==> src/rtl/alu_op_sequencer.sv <==
// rtl/alu_op_sequencer.sv - buffers tagged ALU requests and sequences them through an 8-bit ALU
// One operation in flight: pop, hold operands for the ALU's register stage, capture, respond.
module alu_op_sequencer #(
   parameter int DEPTH = 4,
   parameter int TAG_W = 4
) (
   input  logic                    clock,
   input  logic                    reset_n,
   input  logic                    cmd_valid,
   output logic                    cmd_ready,
   input  logic [7:0]              cmd_a,
   input  logic [7:0]              cmd_b,
   input  logic [3:0]              cmd_sel,
   input  logic [TAG_W-1:0]        cmd_tag,
   output logic [7:0]              alu_a,
   output logic [7:0]              alu_b,
   output logic [3:0]              alu_sel,
   input  logic [7:0]              alu_out,
   input  logic                    alu_carry,
   output logic                    rsp_valid,
   input  logic                    rsp_ready,
   output logic [7:0]              rsp_data,
   output logic                    rsp_carry,
   output logic [TAG_W-1:0]        rsp_tag,
   output logic                    rsp_err,
   output logic                    busy,
   output logic [$clog2(DEPTH):0]  fifo_count
);
   localparam int AW = $clog2(DEPTH);
   localparam int CW = AW + 1;

   typedef struct packed {
      logic [7:0]       a;
      logic [7:0]       b;
      logic [3:0]       sel;
      logic [TAG_W-1:0] tag;
      logic             err;
   } entry_t;

   typedef enum logic [1:0] {IDLE, ISSUE, CAPTURE, RESP} state_t;

   entry_t           mem [DEPTH];
   logic [AW-1:0]    wr_ptr, rd_ptr;
   logic [CW-1:0]    count;
   state_t           state, state_next;
   logic             push, pop, empty;
   logic [TAG_W-1:0] pend_tag;
   logic             pend_err;
   entry_t           head;

   assign empty      = (count == '0);
   assign cmd_ready  = (count != CW'(DEPTH));
   assign push       = cmd_valid && cmd_ready;
   assign busy       = (state != IDLE) || !empty;
   assign fifo_count = count;
   assign head       = mem[rd_ptr];

   // Error is decided at push so the FIFO carries it alongside the operands.
   always_ff @(posedge clock) begin
      if (push) begin
         mem[wr_ptr] <= '{a: cmd_a, b: cmd_b, sel: cmd_sel, tag: cmd_tag,
                          err: (cmd_sel > 4'd3) || (cmd_sel == 4'd3 && cmd_b == 8'd0)};
      end
   end

   always_ff @(posedge clock or negedge reset_n) begin
      if (!reset_n) begin
         wr_ptr <= '0;
         rd_ptr <= '0;
         count  <= '0;
      end else begin
         if (push) wr_ptr <= wr_ptr + 1'b1;
         if (pop)  rd_ptr <= rd_ptr + 1'b1;
         case ({push, pop})
            2'b10:   count <= count + 1'b1;
            2'b01:   count <= count - 1'b1;
            default: count <= count;
         endcase
      end
   end

   always_comb begin
      state_next = state;
      pop        = 1'b0;
      case (state)
         IDLE: begin
            if (!empty) begin
               pop        = 1'b1;
               state_next = ISSUE;
            end
         end
         ISSUE:   state_next = CAPTURE;
         CAPTURE: state_next = RESP;
         RESP: begin
            if (rsp_ready) begin
               if (!empty) begin
                  pop        = 1'b1;
                  state_next = ISSUE;
               end else begin
                  state_next = IDLE;
               end
            end
         end
         default: state_next = IDLE;
      endcase
   end

   always_ff @(posedge clock or negedge reset_n) begin
      if (!reset_n) begin
         state     <= IDLE;
         alu_a     <= '0;
         alu_b     <= '0;
         alu_sel   <= '0;
         pend_tag  <= '0;
         pend_err  <= 1'b0;
         rsp_valid <= 1'b0;
         rsp_data  <= '0;
         rsp_carry <= 1'b0;
         rsp_tag   <= '0;
         rsp_err   <= 1'b0;
      end else begin
         state <= state_next;
         if (pop) begin
            alu_a    <= head.a;
            alu_b    <= head.b;
            alu_sel  <= head.sel;
            pend_tag <= head.tag;
            pend_err <= head.err;
         end
         if (state == CAPTURE) begin
            // Errored ops return a fixed pattern, masking whatever the ALU produced.
            rsp_valid <= 1'b1;
            rsp_data  <= pend_err ? 8'hFF : alu_out;
            rsp_carry <= pend_err ? 1'b0 : alu_carry;
            rsp_tag   <= pend_tag;
            rsp_err   <= pend_err;
         end else if (state == RESP && rsp_ready) begin
            rsp_valid <= 1'b0;
         end
      end
   end
endmodule

==> config.mk <==
export PLATFORM = asap7
export DESIGN_NAME = alu_op_sequencer
export DESIGN_NICKNAME = d
export VERILOG_FILES = /design/src/rtl/alu_op_sequencer.sv
export SDC_FILE = /design/constraint.sdc
export NUM_CORES = 1
export LEC_CHECK = 0
export ABC_AREA = 1
export BUFFER_PORTS_ARGS = -buffer_cell BUFx2_ASAP7_75t_R
export CORE_MARGIN = 1
export CORE_UTILIZATION = 45
export CORNER = WC
export DETAILED_ROUTE_END_ITERATION = 7
export HOLD_SLACK_MARGIN = 12.0
export PLACE_DENSITY = 0.68
export SETUP_SLACK_MARGIN = 5.0
export SLEW_MARGIN = 40
export SYNTH_ARGS = -nofsm -noshare
export SYNTH_HDL_FRONTEND = slang
export SYNTH_SLANG_ARGS = --single-unit
==> constraint.sdc <==
# times in ps, capacitances in fF
create_clock -name clock -period 425 [get_ports clock]
set_input_delay 21.25 -clock clock [delete_from_list [all_inputs] [get_ports clock]]
set_output_delay 21.25 -clock clock [all_outputs]
set_load 2 [all_outputs]
==> summary.md, run 1 <==
| Metric | Value |
|---|---|
| Status | finished clean |
| CP endpoint kind | flop |
| Fin Setup TNS | 0 ps |
| Vias in the first global route | 6,547 |
| Port-buffer cells | 76 |
| Clk root buf | BUFx4 |
| Drt pass-1 iters | 3 |
| IO Pins | 77 |
| Fin util | 0.573 |
| Filler cells | 1,031 |
| Max_cap viols | 0 |
| Hold Fails Final Rpt | 0 |
| Pleak | ~1300 nW |
| Placement Cell Area | 107 um2 |
| Post-synthesis instance total | 690 |
| Crit path buffers/inverters | 2 |
| Area Growth Syn to Fin | 25.3% |
| Initial DRC Count | 133 |
| Pwr dens | 16,200 mW/mm2 |
| Area of the die | between 200 and 300 um2 |
| Yosys warnings | 1 |
| CTS tree | built |
| Slowest cell delay on critical path | 105 ps |
| Global-route wire length before repair | 3140 um |
| Yosys reg bits | about 150 |
| Hold/Removal Path Class | in2reg |
| Largest net degree at the start of global routing | 50 |
| Post-DP HPWL | 1220 um |
| Internal Power | 0.00132 W |
| Initial core utilization | 0.457 |
| Core ar. | 215 um2 |
| Crit-path cells | NAND2x2 -> OAI21x1 -> OR2x6 -> NOR2x2 -> BUFx10 -> NOR2x1 -> AO21x1 -> BUFx2 |
| Dpl cells | 911 |
| Crit path required time | 541 ps |
| Clock Tree Buf Depth | 2 |
| Crit-path slowest cell | DFFASRHQNx1 |
| Vias | ~6,800 |
| Crit-path max FO | 24 |
| Routed wire per std cell | around 1.8 um |
| Final Power | 0.00200 W |
| Die width | 16.8 um |
| Delay-heaviest family, CP | simple AND/OR/NAND/NOR gates |
| Unrepaired setup endpoints after global routing | false |
| Final ANT Viol Nets | 0 |
| Final setup viols | 0 |
| Sequential share of the synthesized area | 0.486 |
| H-tree Lvls | 4 |
| Combinational share of power | 0.469 |
| R2R Setup Slk | between 10 and 15 ps |
| Switching part of the total | 0.338 |
| FF/Latch Area | 47.7 um2 |
| Cell Area, Synth | 98.3 um2 |
| Final weighted congestion in routability-driven placement | 0.550 |
| Layout cell share with drive strength beyond 1 | 0.441 |
| Worst-path clk slew | about 23 ps |
| # rows | between 50 and 60 |
| Clock sinks | 149 |
| Syn_area_per_cell | ~0.14 um2 |
| Global route overflow | 0 |
| VDD IR max | 4.60 mV |
| Cts bufs inserted | 17 |
| Fmax | roughly 2.4 GHz |
| Crit path kind | reg2reg |
| Gr usage total | 0.0850 |
| Slew Limit Fails | 0 |
| Clk Latency, worst-skew pair | ~120 ps |
| Non-filler instance count after layout | 1,074 |
| Nets | ~1,000 |
| Die Height | roughly 17 um |
| Clk_skew | ~8.3 ps |
| Startpoint types | flop |
| Post-synth cell types | 31 |
| Routed WL | 1900 um |
| Sw power | 0.000675 W |
| Sequential Power Share | 0.366 |
| Clock power frac | 0.165 |
| WP data arrival | 528 ps |
| Multi-input gate area | 43.6 um2 |
| Tightest Pin Transition | between 150 and 200 ps |
| Post-DR vias/cell | between 6 and 7 |
| Post-route cell area | approximately 120 um2 |
| DRC viols | 0 |
| Final Critical Period | 412 ps |
| ANT cells | 0 |
| Max-slew headroom | 0.504 |
| Tcrit/Tclk final | 0.969 |
[worst min-delay path: stages]
cell and delay, ps:
BUFx2 23, BUFx2 26, BUFx2 26, BUFx2 31, AO21x1 33
[Yosys cell counts]
library cell | n | share of area
OA22x2 | 8 | 0.012
BUFx2 | 16 | 0.012
NOR2x2 | 4 | 0.0059
BUFx4f | 1 | 0.0012
INVx2 | 1 | 0.00059
OR2x6 | 1 | 0.0018
DFFASRHQNx1 | 49 | 0.19
AOI21x1 | 4 | 0.0047
AND3x1 | 2 | 0.0018
NAND2x1 | 17 | 0.015
AO22x1 | 1 | 0.0013
BUFx3 | 8 | 0.0071
XOR2x2 | 6 | 0.0098
OA21x2 | 27 | 0.028
AOI22x1 | 1 | 0.0015
NOR3x1 | 2 | 0.0033
OR2x2 | 17 | 0.015
BUFx6f | 10 | 0.015
DFFHQNx1 | 100 | 0.30
TIEHIx1 | 1 | 0.00044
NAND3x1 | 3 | 0.0049
BUFx12f | 6 | 0.016
INVx1 | 53 | 0.024
NAND2x2 | 2 | 0.0030
OAI21x1 | 31 | 0.037
AND4x1 | 1 | 0.0010
AND2x2 | 13 | 0.012
AO21x1 | 111 | 0.099
AO21x2 | 66 | 0.069
NOR2x1 | 127 | 0.11
INVx4 | 1 | 0.00089
[path summary, 6_finish.rpt]
path,endpoint,cells after the start,from
max,mem[1][14],8,fifo_count[0]
min,mem[3][21],5,cmd_a[4]
max reg2reg,mem[1][14],8,fifo_count[0]
min reg2reg,pend_tag[2],1,pend_tag[2]
max in group asynchronous,alu_a[7],6,reset_n
min in group asynchronous,alu_b[6],6,reset_n
[state kept, by name, summed over array words and instances (netlist names), 3 cells and up]
name / flops
fifo_count: 3
alu_b: 8
mem: 100
alu_a: 8
rsp_tag: 4
rsp_data: 8
alu_sel: 4
pend_tag: 4
[layout make-up]
| cell class | count | share of cell area |
|---|---|---|
| clock buffer | 25 | 0.0412 |
| clock inverter | 7 | 0.00521 |
| inverter | 55 | 0.0202 |
| multi-input combinational | 444 | 0.354 |
| sequential | 149 | 0.388 |
| tap | 108 | 0.0256 |
| tie | 49 | 0.0174 |
| timing repair buffer | 237 | 0.149 |
[through the flow]
step	setup slack [ps]	hold WS, ps
global route	5.34	13.7
detailed placement	-12.8	59.3
finish	13.2	17.0
global placement	-1.19	57.3
floorplan	-7.69	-7.00
CTS	1.30	13.1
[metal layers]
metal  track usage  vias up  wire, um
M1               -     2729         -
M2           0.200     3686       767
M3           0.171      318       936
M4          0.0248       39       165
M5          0.0193        0        34
M6               0        0         0
M7               0        -         0
[cell families (layout without fill, tap and decap cells)]
logic type | count (synthesis) | after routing | share of synthesized area
compound gates | 249 | 249 | 0.252
simple gates | 189 | 189 | 0.177
flops | 149 | 149 | 0.486
buf+inv | 96 | 324 | 0.0761
xor+xnor | 6 | 6 | 0.00979
other cells | 1 | 49 | 0.000445
[power groups by stage]
stage | clock [W] | combinational (W) | sequential [W]
final | 0.000329 | 0.000936 | 0.000732
after global routing | 0.000342 | 0.000987 | 0.000742
after CTS | 0.000332 | 0.000926 | 0.000732
after detailed placement | 0 | 0.000886 | 0.000741
after global placement | 0 | 0.000874 | 0.000738
after floorplan | 0 | 0.000777 | 0.000733
[layout by cell type (no fill, tap or decap)]
cell type / n
AND2x2: 13
AND3x1: 2
AND4x1: 1
AO21x1: 111
AO21x2: 66
AO22x1: 1
AOI21x1: 4
AOI22x1: 1
BUFx10: 21
BUFx2: 220
BUFx24: 2
BUFx3: 6
BUFx4: 2
BUFx4f: 3
BUFx5: 1
BUFx6f: 6
BUFx8: 1
DFFASRHQNx1: 49
DFFHQNx1: 100
INVx1: 51
INVx2: 3
INVx3: 3
INVx4: 1
INVx5: 3
INVx6: 1
NAND2x1: 15
NAND2x2: 4
NAND3x1: 3
NOR2x1: 120
NOR2x2: 11
NOR3x1: 2
OA21x2: 27
OA22x2: 8
OAI21x1: 31
OR2x2: 17
OR2x6: 1
TIEHIx1: 49
XOR2x2: 6
[timing repair]
action	in CTS	in global routing
endpoints found under the hold margin	162	2
pin swaps	0	1
setup buffers	2	2
endpoints found under the setup margin	18	35
hold buffers	125	2
(Power assumes the default switching activity.)
==> inputs of run 2 (changes only) <==
--- a/config.mk
+++ b/config.mk
@@ -5,7 +5,6 @@
 export SDC_FILE = /design/constraint.sdc
 export NUM_CORES = 1
 export LEC_CHECK = 0
-export ABC_AREA = 1
 export BUFFER_PORTS_ARGS = -buffer_cell BUFx2_ASAP7_75t_R
 export CORE_MARGIN = 1
 export CORE_UTILIZATION = 45
==> run 2 against run 1 <==
  * Worst setup slack got worse by 4.4 ps
  * Core utilization is 0.75 points lower
  * Critical path depth is 1 lower
  * Combinational power decreased by 4.2%
  * Design area grew 1.6%
  * Sequential power about the same
  * Count of clock-buffer cells in the layout down 1
  * Non-clock buffer count shrank 4
  * Worst hold slack improved by 0.77 ps
  * Sequential share of layout area shrank 0.62 points
  * Largest power group unchanged
==> summary.md, run 2 <==
| Metric | Value |
|---|---|
| Status | finished clean |
| Crit path required time | 528 ps (-13 ps) |
| Clk Latency, worst-skew pair | 125 ps (about the same) |
| Sw power | 0.000645 W (-4.5%) |
| Core ar. | 221 um2 (+3.0%) |
| Yosys warnings | 1 (unchanged) |
| Combinational share of power | 0.444 (-0.025) |
| Placement Cell Area | 108 um2 (+0.68%) |
| Clock Tree Buf Depth | 2 (unchanged) |
| Startpoint types | flop |
| Pre-CTS setup slack | 29.2 ps (+42.0 ps) |
| Final Critical Period | 416 ps (+4.40 ps) |
| Most flops, register | mem |
| Yosys reg bits | 149 (unchanged) |
| Cell Area, Synth | 100 um2 (+2.2%) |
| Internal Power | 0.00137 W (+4.1%) |
| Fmax | 2.40 GHz (-1.1%) |
| Syn_area_per_cell | 0.135 um2 (-5.2%) |
| Most common library cells after synthesis | DFFHQNx1, INVx1, NAND2x1 |
| Die width | 16.9 um (+0.95%) |
| Die Height | 16.9 um (+0.95%) |
| Post-synthesis instance total | 744 (+7.8%) |
| Pwr dens | 16,100 mW/mm2 (-0.43%) |
| Routed wire per std cell | 1.63 um (-8.3%) |
| Cts bufs inserted | 17 (unchanged) |
| Largest net degree at the start of global routing | 41 (-18%) |
| Tcrit/Tclk final | 0.979 (+0.0104) |
| Hold depth | 6 (+1) |
| Max_cap viols | 0 (unchanged) |
| Drt pass-1 iters | 3 (unchanged) |
| Crit-path max FO | 26 (+8.3%) |
| Top-area cell type share of the netlist area | 0.290 (-0.00629) |
| Synth Flop Type | DFFHQNx1 |
| Unrepaired setup endpoints after global routing | true |
| Final ANT Viol Nets | 0 (unchanged) |
| Reg2Reg Depth | 7 (-1) |
| Hold/Removal Path Class | in2reg |
| Post-synth cell types | 29 (-6.5%) |
| Slew Limit Fails | 0 (unchanged) |
| DRC viols | 0 (unchanged) |
| Clock power frac | 0.193 (+0.028) |
| FFs w/ async S/R, synth | 0.329 (unchanged) |
| VDD IR max | 4.92 mV (+6.8%) |
| Post-DP HPWL | 1130 um (-7.3%) |
| Global route overflow | 0 (unchanged) |
| Vias in the first global route | 6,308 (-3.7%) |
| Area contributors post-synth | DFFHQNx1, DFFASRHQNx1, NAND2x1, OA21x2, NOR2x1 |
| Clk_skew | 8.01 ps (-0.291 ps) |
| Adder-cell area share of the yosys netlist | 0 (unchanged) |
| Most common cell after layout, fill and taps aside | BUFx2 |
| Post-DR vias/cell | 6.11 (-3.1%) |
| Final WS setup | 8.82 ps (-4.40 ps) |
| Initial core utilization | 0.454 (-0.00358) |
| Most frequent cells in the layout | BUFx2, DFFHQNx1, INVx1 |
| Final setup viols | 0 (unchanged) |
| Sequential Power Share | 0.363 (-0.003) |
| Sequential share of the synthesized area | 0.475 (-0.0103) |
| Crit path kind | reg2reg |
| Routed WL | 1820 um (-4.2%) |
| Post-synthesis xor/xnor area fraction | 0.00798 (-0.00180) |
| Max reg flops | 100 (unchanged) |
| CP endpoint kind | flop |
| Top-count cell post-synth | DFFHQNx1 |
| Pleak | 1390 nW (+4.0%) |
| Area of the die | 287 um2 (+1.9%) |
| Tightest Pin Transition | 165 ps (+6.59 ps) |
| Yosys top cell by area | DFFHQNx1 |
| Max-slew headroom | 0.483 (-0.0206) |
| Final weighted congestion in routability-driven placement | 0.520 (-5.4%) |
| Combinational family with the most area after synthesis | compound AO/OA/AOI/OAI gates |
| Worst-path clk slew | 24 ps (about the same) |
| Global-route wire length before repair | 3000 um (-4.6%) |
| Layout cell share with drive strength beyond 1 | 0.453 (+0.0116) |
| WP data arrival | 519 ps (-9 ps) |
| Area Growth Syn to Fin | 24.6% |
| Post-synthesis simple-gate area fraction | 0.197 (+0.0204) |
| Nets | 1,036 (+4.6%) |
| Clk root buf | BUFx4 |
| Compound-cell area share of the yosys netlist | 0.223 (-0.0290) |
| IO Pins | 77 (unchanged) |
| Gr usage total | 0.0809 (-0.00405) |
| Clock sinks | 149 (unchanged) |
| Switching part of the total | 0.319 (-0.0191) |
| Port-buffer cells | 76 (unchanged) |
| CTS tree | built |
| # rows | 55 (+1.9%) |
| Fin util | 0.566 (-0.00751) |
| Post-route cell area | 125 um2 (+1.6%) |
| ANT cells | 0 (unchanged) |
| Vias | 6,854 (+1.2%) |
| H-tree Lvls | 4 (unchanged) |
| Initial DRC Count | 86 (-35%) |
| Hold Fails Final Rpt | 0 (unchanged) |
==> run 2: timing repair <==
action                     CTS  global route
setup endpoints to repair    0            22
setup buffers                0             1
gates resized for setup      0             1
hold buffers               134             1
hold endpoints to repair   138             1
==> run 2: worst max-delay path: stages (launching register included) <==
cell,delay [ps]
DFFASRHQNx1,113
NAND2x2,39
OAI21x1,31
OR3x1,55
BUFx5,62
NAND2x1,28
OA21x2,34
BUFx2,26
==> run 2: worst paths after layout <==
path | startpoint | endpoint | slack [ps]
min in group asynchronous | reset_n | state[1] | 29
min reg2reg | mem[0][15] | mem[0][15] | 97
max | fifo_count[1] | mem[3][13] | 9
min | rsp_ready | state[0] | 18
max in group asynchronous | reset_n | alu_a[4] | 326
max reg2reg | fifo_count[1] | mem[3][13] | 9
==> run 2: layout make-up <==
| class | instances | area [um2] |
|---|---|---|
| tap | 110 | 3.21 |
| tie | 49 | 2.14 |
| clock inverter | 8 | 0.948 |
| timing repair buffer | 233 | 17.7 |
| clock buffer | 24 | 6.20 |
| sequential | 149 | 47.7 |
| fill | 1174 | 96.2 |
| multi-input combinational | 452 | 42.9 |
| inverter | 97 | 4.26 |
==> run 2: cell families (layout without fill, tap and decap cells) <==
| group | after synthesis | after routing |
|---|---|---|
| other cells | 1 | 49 |
| flops | 149 | 149 |
| buf+inv | 142 | 362 |
| xor+xnor | 5 | 5 |
| compound gates | 225 | 225 |
| simple gates | 222 | 222 |
==> run 2: metal layers <==
layer  wire length, um  share of wire  global-route usage  vias to the layer above
M1                   -              -                   -                     2845
M7                   0              0                   0                        -
M2                 800           0.44               0.200                     3685
M6                   0              0                   0                        0
M4                 146          0.080              0.0246                       46
M5                  44          0.024              0.0219                        0
M3                 833           0.46               0.152                      278
==> run 2: through the flow <==
stage	power, W	setup TNS, ps	instances	hold WS (ps)
after floorplan	0.00150	0	792	-7.00
after global placement	0.00159	0	954	46.5
after detailed placement	0.00160	0	954	48.0
after CTS	0.00203	0	1120	13.3
after global routing	0.00210	-37.1	1122	12.1
final	0.00202	0	1122	17.8
==> run 2: power groups by stage <==
stage	Clock (W)	Combinational [W]	Sequential, W
after CTS	0.000394	0.000897	0.000734
after detailed placement	0	0.000853	0.000744
after global routing	0.000405	0.000948	0.000744
final	0.000391	0.000897	0.000733
after floorplan	0	0.000767	0.000733
after global placement	0	0.000848	0.000744
==> inputs of run 3 (changes only) <==
==> constraint.sdc (replaced) <==
# times in ps, capacitances in fF
create_clock -name clock -period 425 [get_ports clock]
set_input_delay 85 -clock clock [delete_from_list [all_inputs] [get_ports clock]]
set_output_delay 85 -clock clock [all_outputs]
set_load 2 [all_outputs]
==> run 3 against run 2 <==
  * Combinational power is essentially flat
  * Register-to-register slack improved by 2 ps
  * Count of clock-buffer cells in the layout up 2
  * Sequential share of layout area rose by 2.1 points
  * Worst setup slack got worse by 2.1 ps
  * Die area is the same
  * Non-clock buffer count is 85 lower
  * Global-route usage shrank 0.65 points
  * Largest cell class unchanged
  * Worst hold slack better by 4.7 ps
  * Largest power group unchanged
  * Highest routed layer unchanged
  * Core utilization fell by 3.0 points
  * Fmax down 0.50%
  * Critical path type is now reg2out
==> summary.md, run 3 (synthesis gave the netlist of run 2 again) <==
| Metric | Value |
|---|---|
| Status | finished clean |
| Worst-path clk slew | 23 ps (about the same) |
| Fmax | 2.39 GHz (-0.50%) |
| Most frequent cells in the layout | BUFx2, DFFHQNx1, INVx1 |
| Pwr dens | 16,400 mW/mm2 (+1.7%) |
| Clk_skew | 7.72 ps (-0.289 ps) |
| Gr usage total | 0.0744 (-0.00653) |
| WP data arrival | 333 ps (-186 ps) |
| VDD IR max | 4.84 mV (-1.5%) |
| CP endpoint kind | primary output |
| Final setup viols | 0 (unchanged) |
| CTS tree | built |
| H-tree Lvls | 4 (unchanged) |
| Most flops, register | mem |
| Clock sinks | 149 (unchanged) |
| DRC viols | 0 (unchanged) |
| Crit path required time | 340 ps (-188 ps) |
| Clock Tree Buf Depth | 2 (unchanged) |
| Final weighted congestion in routability-driven placement | 0.512 (-1.7%) |
| Post-route cell area | 119 um2 (-5.2%) |
| Layout cell share with drive strength beyond 1 | 0.404 (-0.0487) |
| Vias | 6,452 (-5.9%) |
| Non-filler instance count after layout | 1,036 (-7.7%) |
| ANT cells | 0 (unchanged) |
| Dpl cells | 956 (+0.21%) |
| Crit-path max FO | 5 (-81%) |
| Drt pass-1 iters | 3 (unchanged) |
| Clk root buf | BUFx4 |
| Final Critical Period | 418 ps (+2.09 ps) |
| Startpoint types | flop |
| Largest net degree at the start of global routing | 31 (-24%) |
| Max_cap viols | 0 (unchanged) |
| Nets | 951 (-8.2%) |
| Hold/Removal Path Class | in2reg |
| Max-slew headroom | 0.494 (+0.0111) |
| Initial core utilization | 0.454 (unchanged) |
| Slew Limit Fails | 0 (unchanged) |
| Hold Fails Final Rpt | 0 (unchanged) |
| Post-DP HPWL | 1150 um (+1.2%) |
| Post-DR vias/cell | 6.23 (+1.9%) |
| Global-route wire length before repair | 2740 um (-8.4%) |
| Final WS setup | 6.73 ps (-2.09 ps) |
| # rows | 55 (unchanged) |
| IO Pins | 77 (unchanged) |
| Cts bufs inserted | 17 (unchanged) |
| Die Height | 16.9 um (unchanged) |
| Initial DRC Count | 115 (+34%) |
| Max reg flops | 100 (unchanged) |
| Area Growth Syn to Fin | 18.1% |
| Pre-CTS setup slack | 21.9 ps (-7.26 ps) |
| Routed wire per std cell | 1.64 um (+0.64%) |
| Pleak | 1320 nW (-5.1%) |
| Crit path kind | reg2out |
| Area of the die | 287 um2 (unchanged) |
| Most common cell after layout, fill and taps aside | BUFx2 |
| Clk Latency, worst-skew pair | 123 ps (-2 ps) |
| Tightest Pin Transition | 162 ps (-3.55 ps) |
| Global route overflow | 0 (unchanged) |
| Vias in the first global route | 5,766 (-8.6%) |
| Port-buffer cells | 76 (unchanged) |
| Tcrit/Tclk final | 0.984 (+0.00492) |
| Unrepaired setup endpoints after global routing | true |
| Routed WL | 1700 um (-7.1%) |
| Die width | 16.9 um (unchanged) |
| Core ar. | 221 um2 (unchanged) |
| Final ANT Viol Nets | 0 (unchanged) |
| Placement Cell Area | 109 um2 (+0.46%) |
run 3: cell types whose count changed in the layout (fill, tap and decap cells not counted), moves of 2 or more:
cell	delta
INVx3	+4
INVx6	-2
BUFx24	-4
INVx1	-2
BUFx6f	+8
BUFx4f	+3
BUFx2	-91
BUFx12f	+4
BUFx5	-3
run 3: worst paths after layout:
path | slack (ps) | start | depth (start not counted) | endpoint
setup / recovery | 7 | state[0] | 3 | busy
hold / removal | 22 | rsp_ready | 4 | rsp_valid
setup reg to reg | 11 | fifo_count[2] | 8 | mem[3][3]
hold reg to reg | 97 | mem[0][14] | 2 | mem[0][14]
max in group asynchronous | 283 | reset_n | 6 | wr_ptr[0]
min in group asynchronous | 26 | reset_n | 4 | rsp_valid
run 3: per-layer routing:
metal | wire length, um | up-vias | GRT usage
M6 | 0 | 0 | 0
M4 | 132 | 48 | 0.0224
M7 | 0 | - | 0
M3 | 752 | 257 | 0.134
M5 | 47 | 0 | 0.0249
M2 | 762 | 3473 | 0.187
M1 | - | 2674 | -
run 3: repair_timing:
action                                  CTS  global route
endpoints found under the hold margin    96             4
setup buffers                             7            11
pin swaps                                 1             5
hold buffers                             27             2
endpoints found under the setup margin    4            69
gates resized for setup                   3            15
run 3: through the flow:
stage / total power [W] / util / hold WS (ps) / setup TNS [ps]
floorplan: 0.00150 / - / 56.8 / 0
global placement: 0.00160 / 0.491 / 96.2 / 0
detailed placement: 0.00160 / 0.491 / 96.6 / 0
CTS: 0.00193 / 0.527 / 14.5 / 0
global route: 0.00202 / 0.536 / 16.5 / -32.6
finish: 0.00195 / 0.536 / 22.5 / 0
run 3: area by class of cell:
class,instances,area (um2)
inverter,97,4.30
sequential,149,47.7
tap,110,3.21
multi-input combinational,452,42.9
fill,1185,103
clock inverter,5,0.394
clock buffer,26,5.10
tie,49,2.14
timing repair buffer,148,12.8
run 3: worst max-delay path: stages, from the launching register on:
cell and delay [ps]:
DFFASRHQNx1 98, NAND2x1 46, OR3x1 37, BUFx3 29
run 3: where the power goes:
part	internal (W)	switching, W
logic	0.000496	0.000399
clock network	0.000198	0.000121
registers	0.000624	0.000108
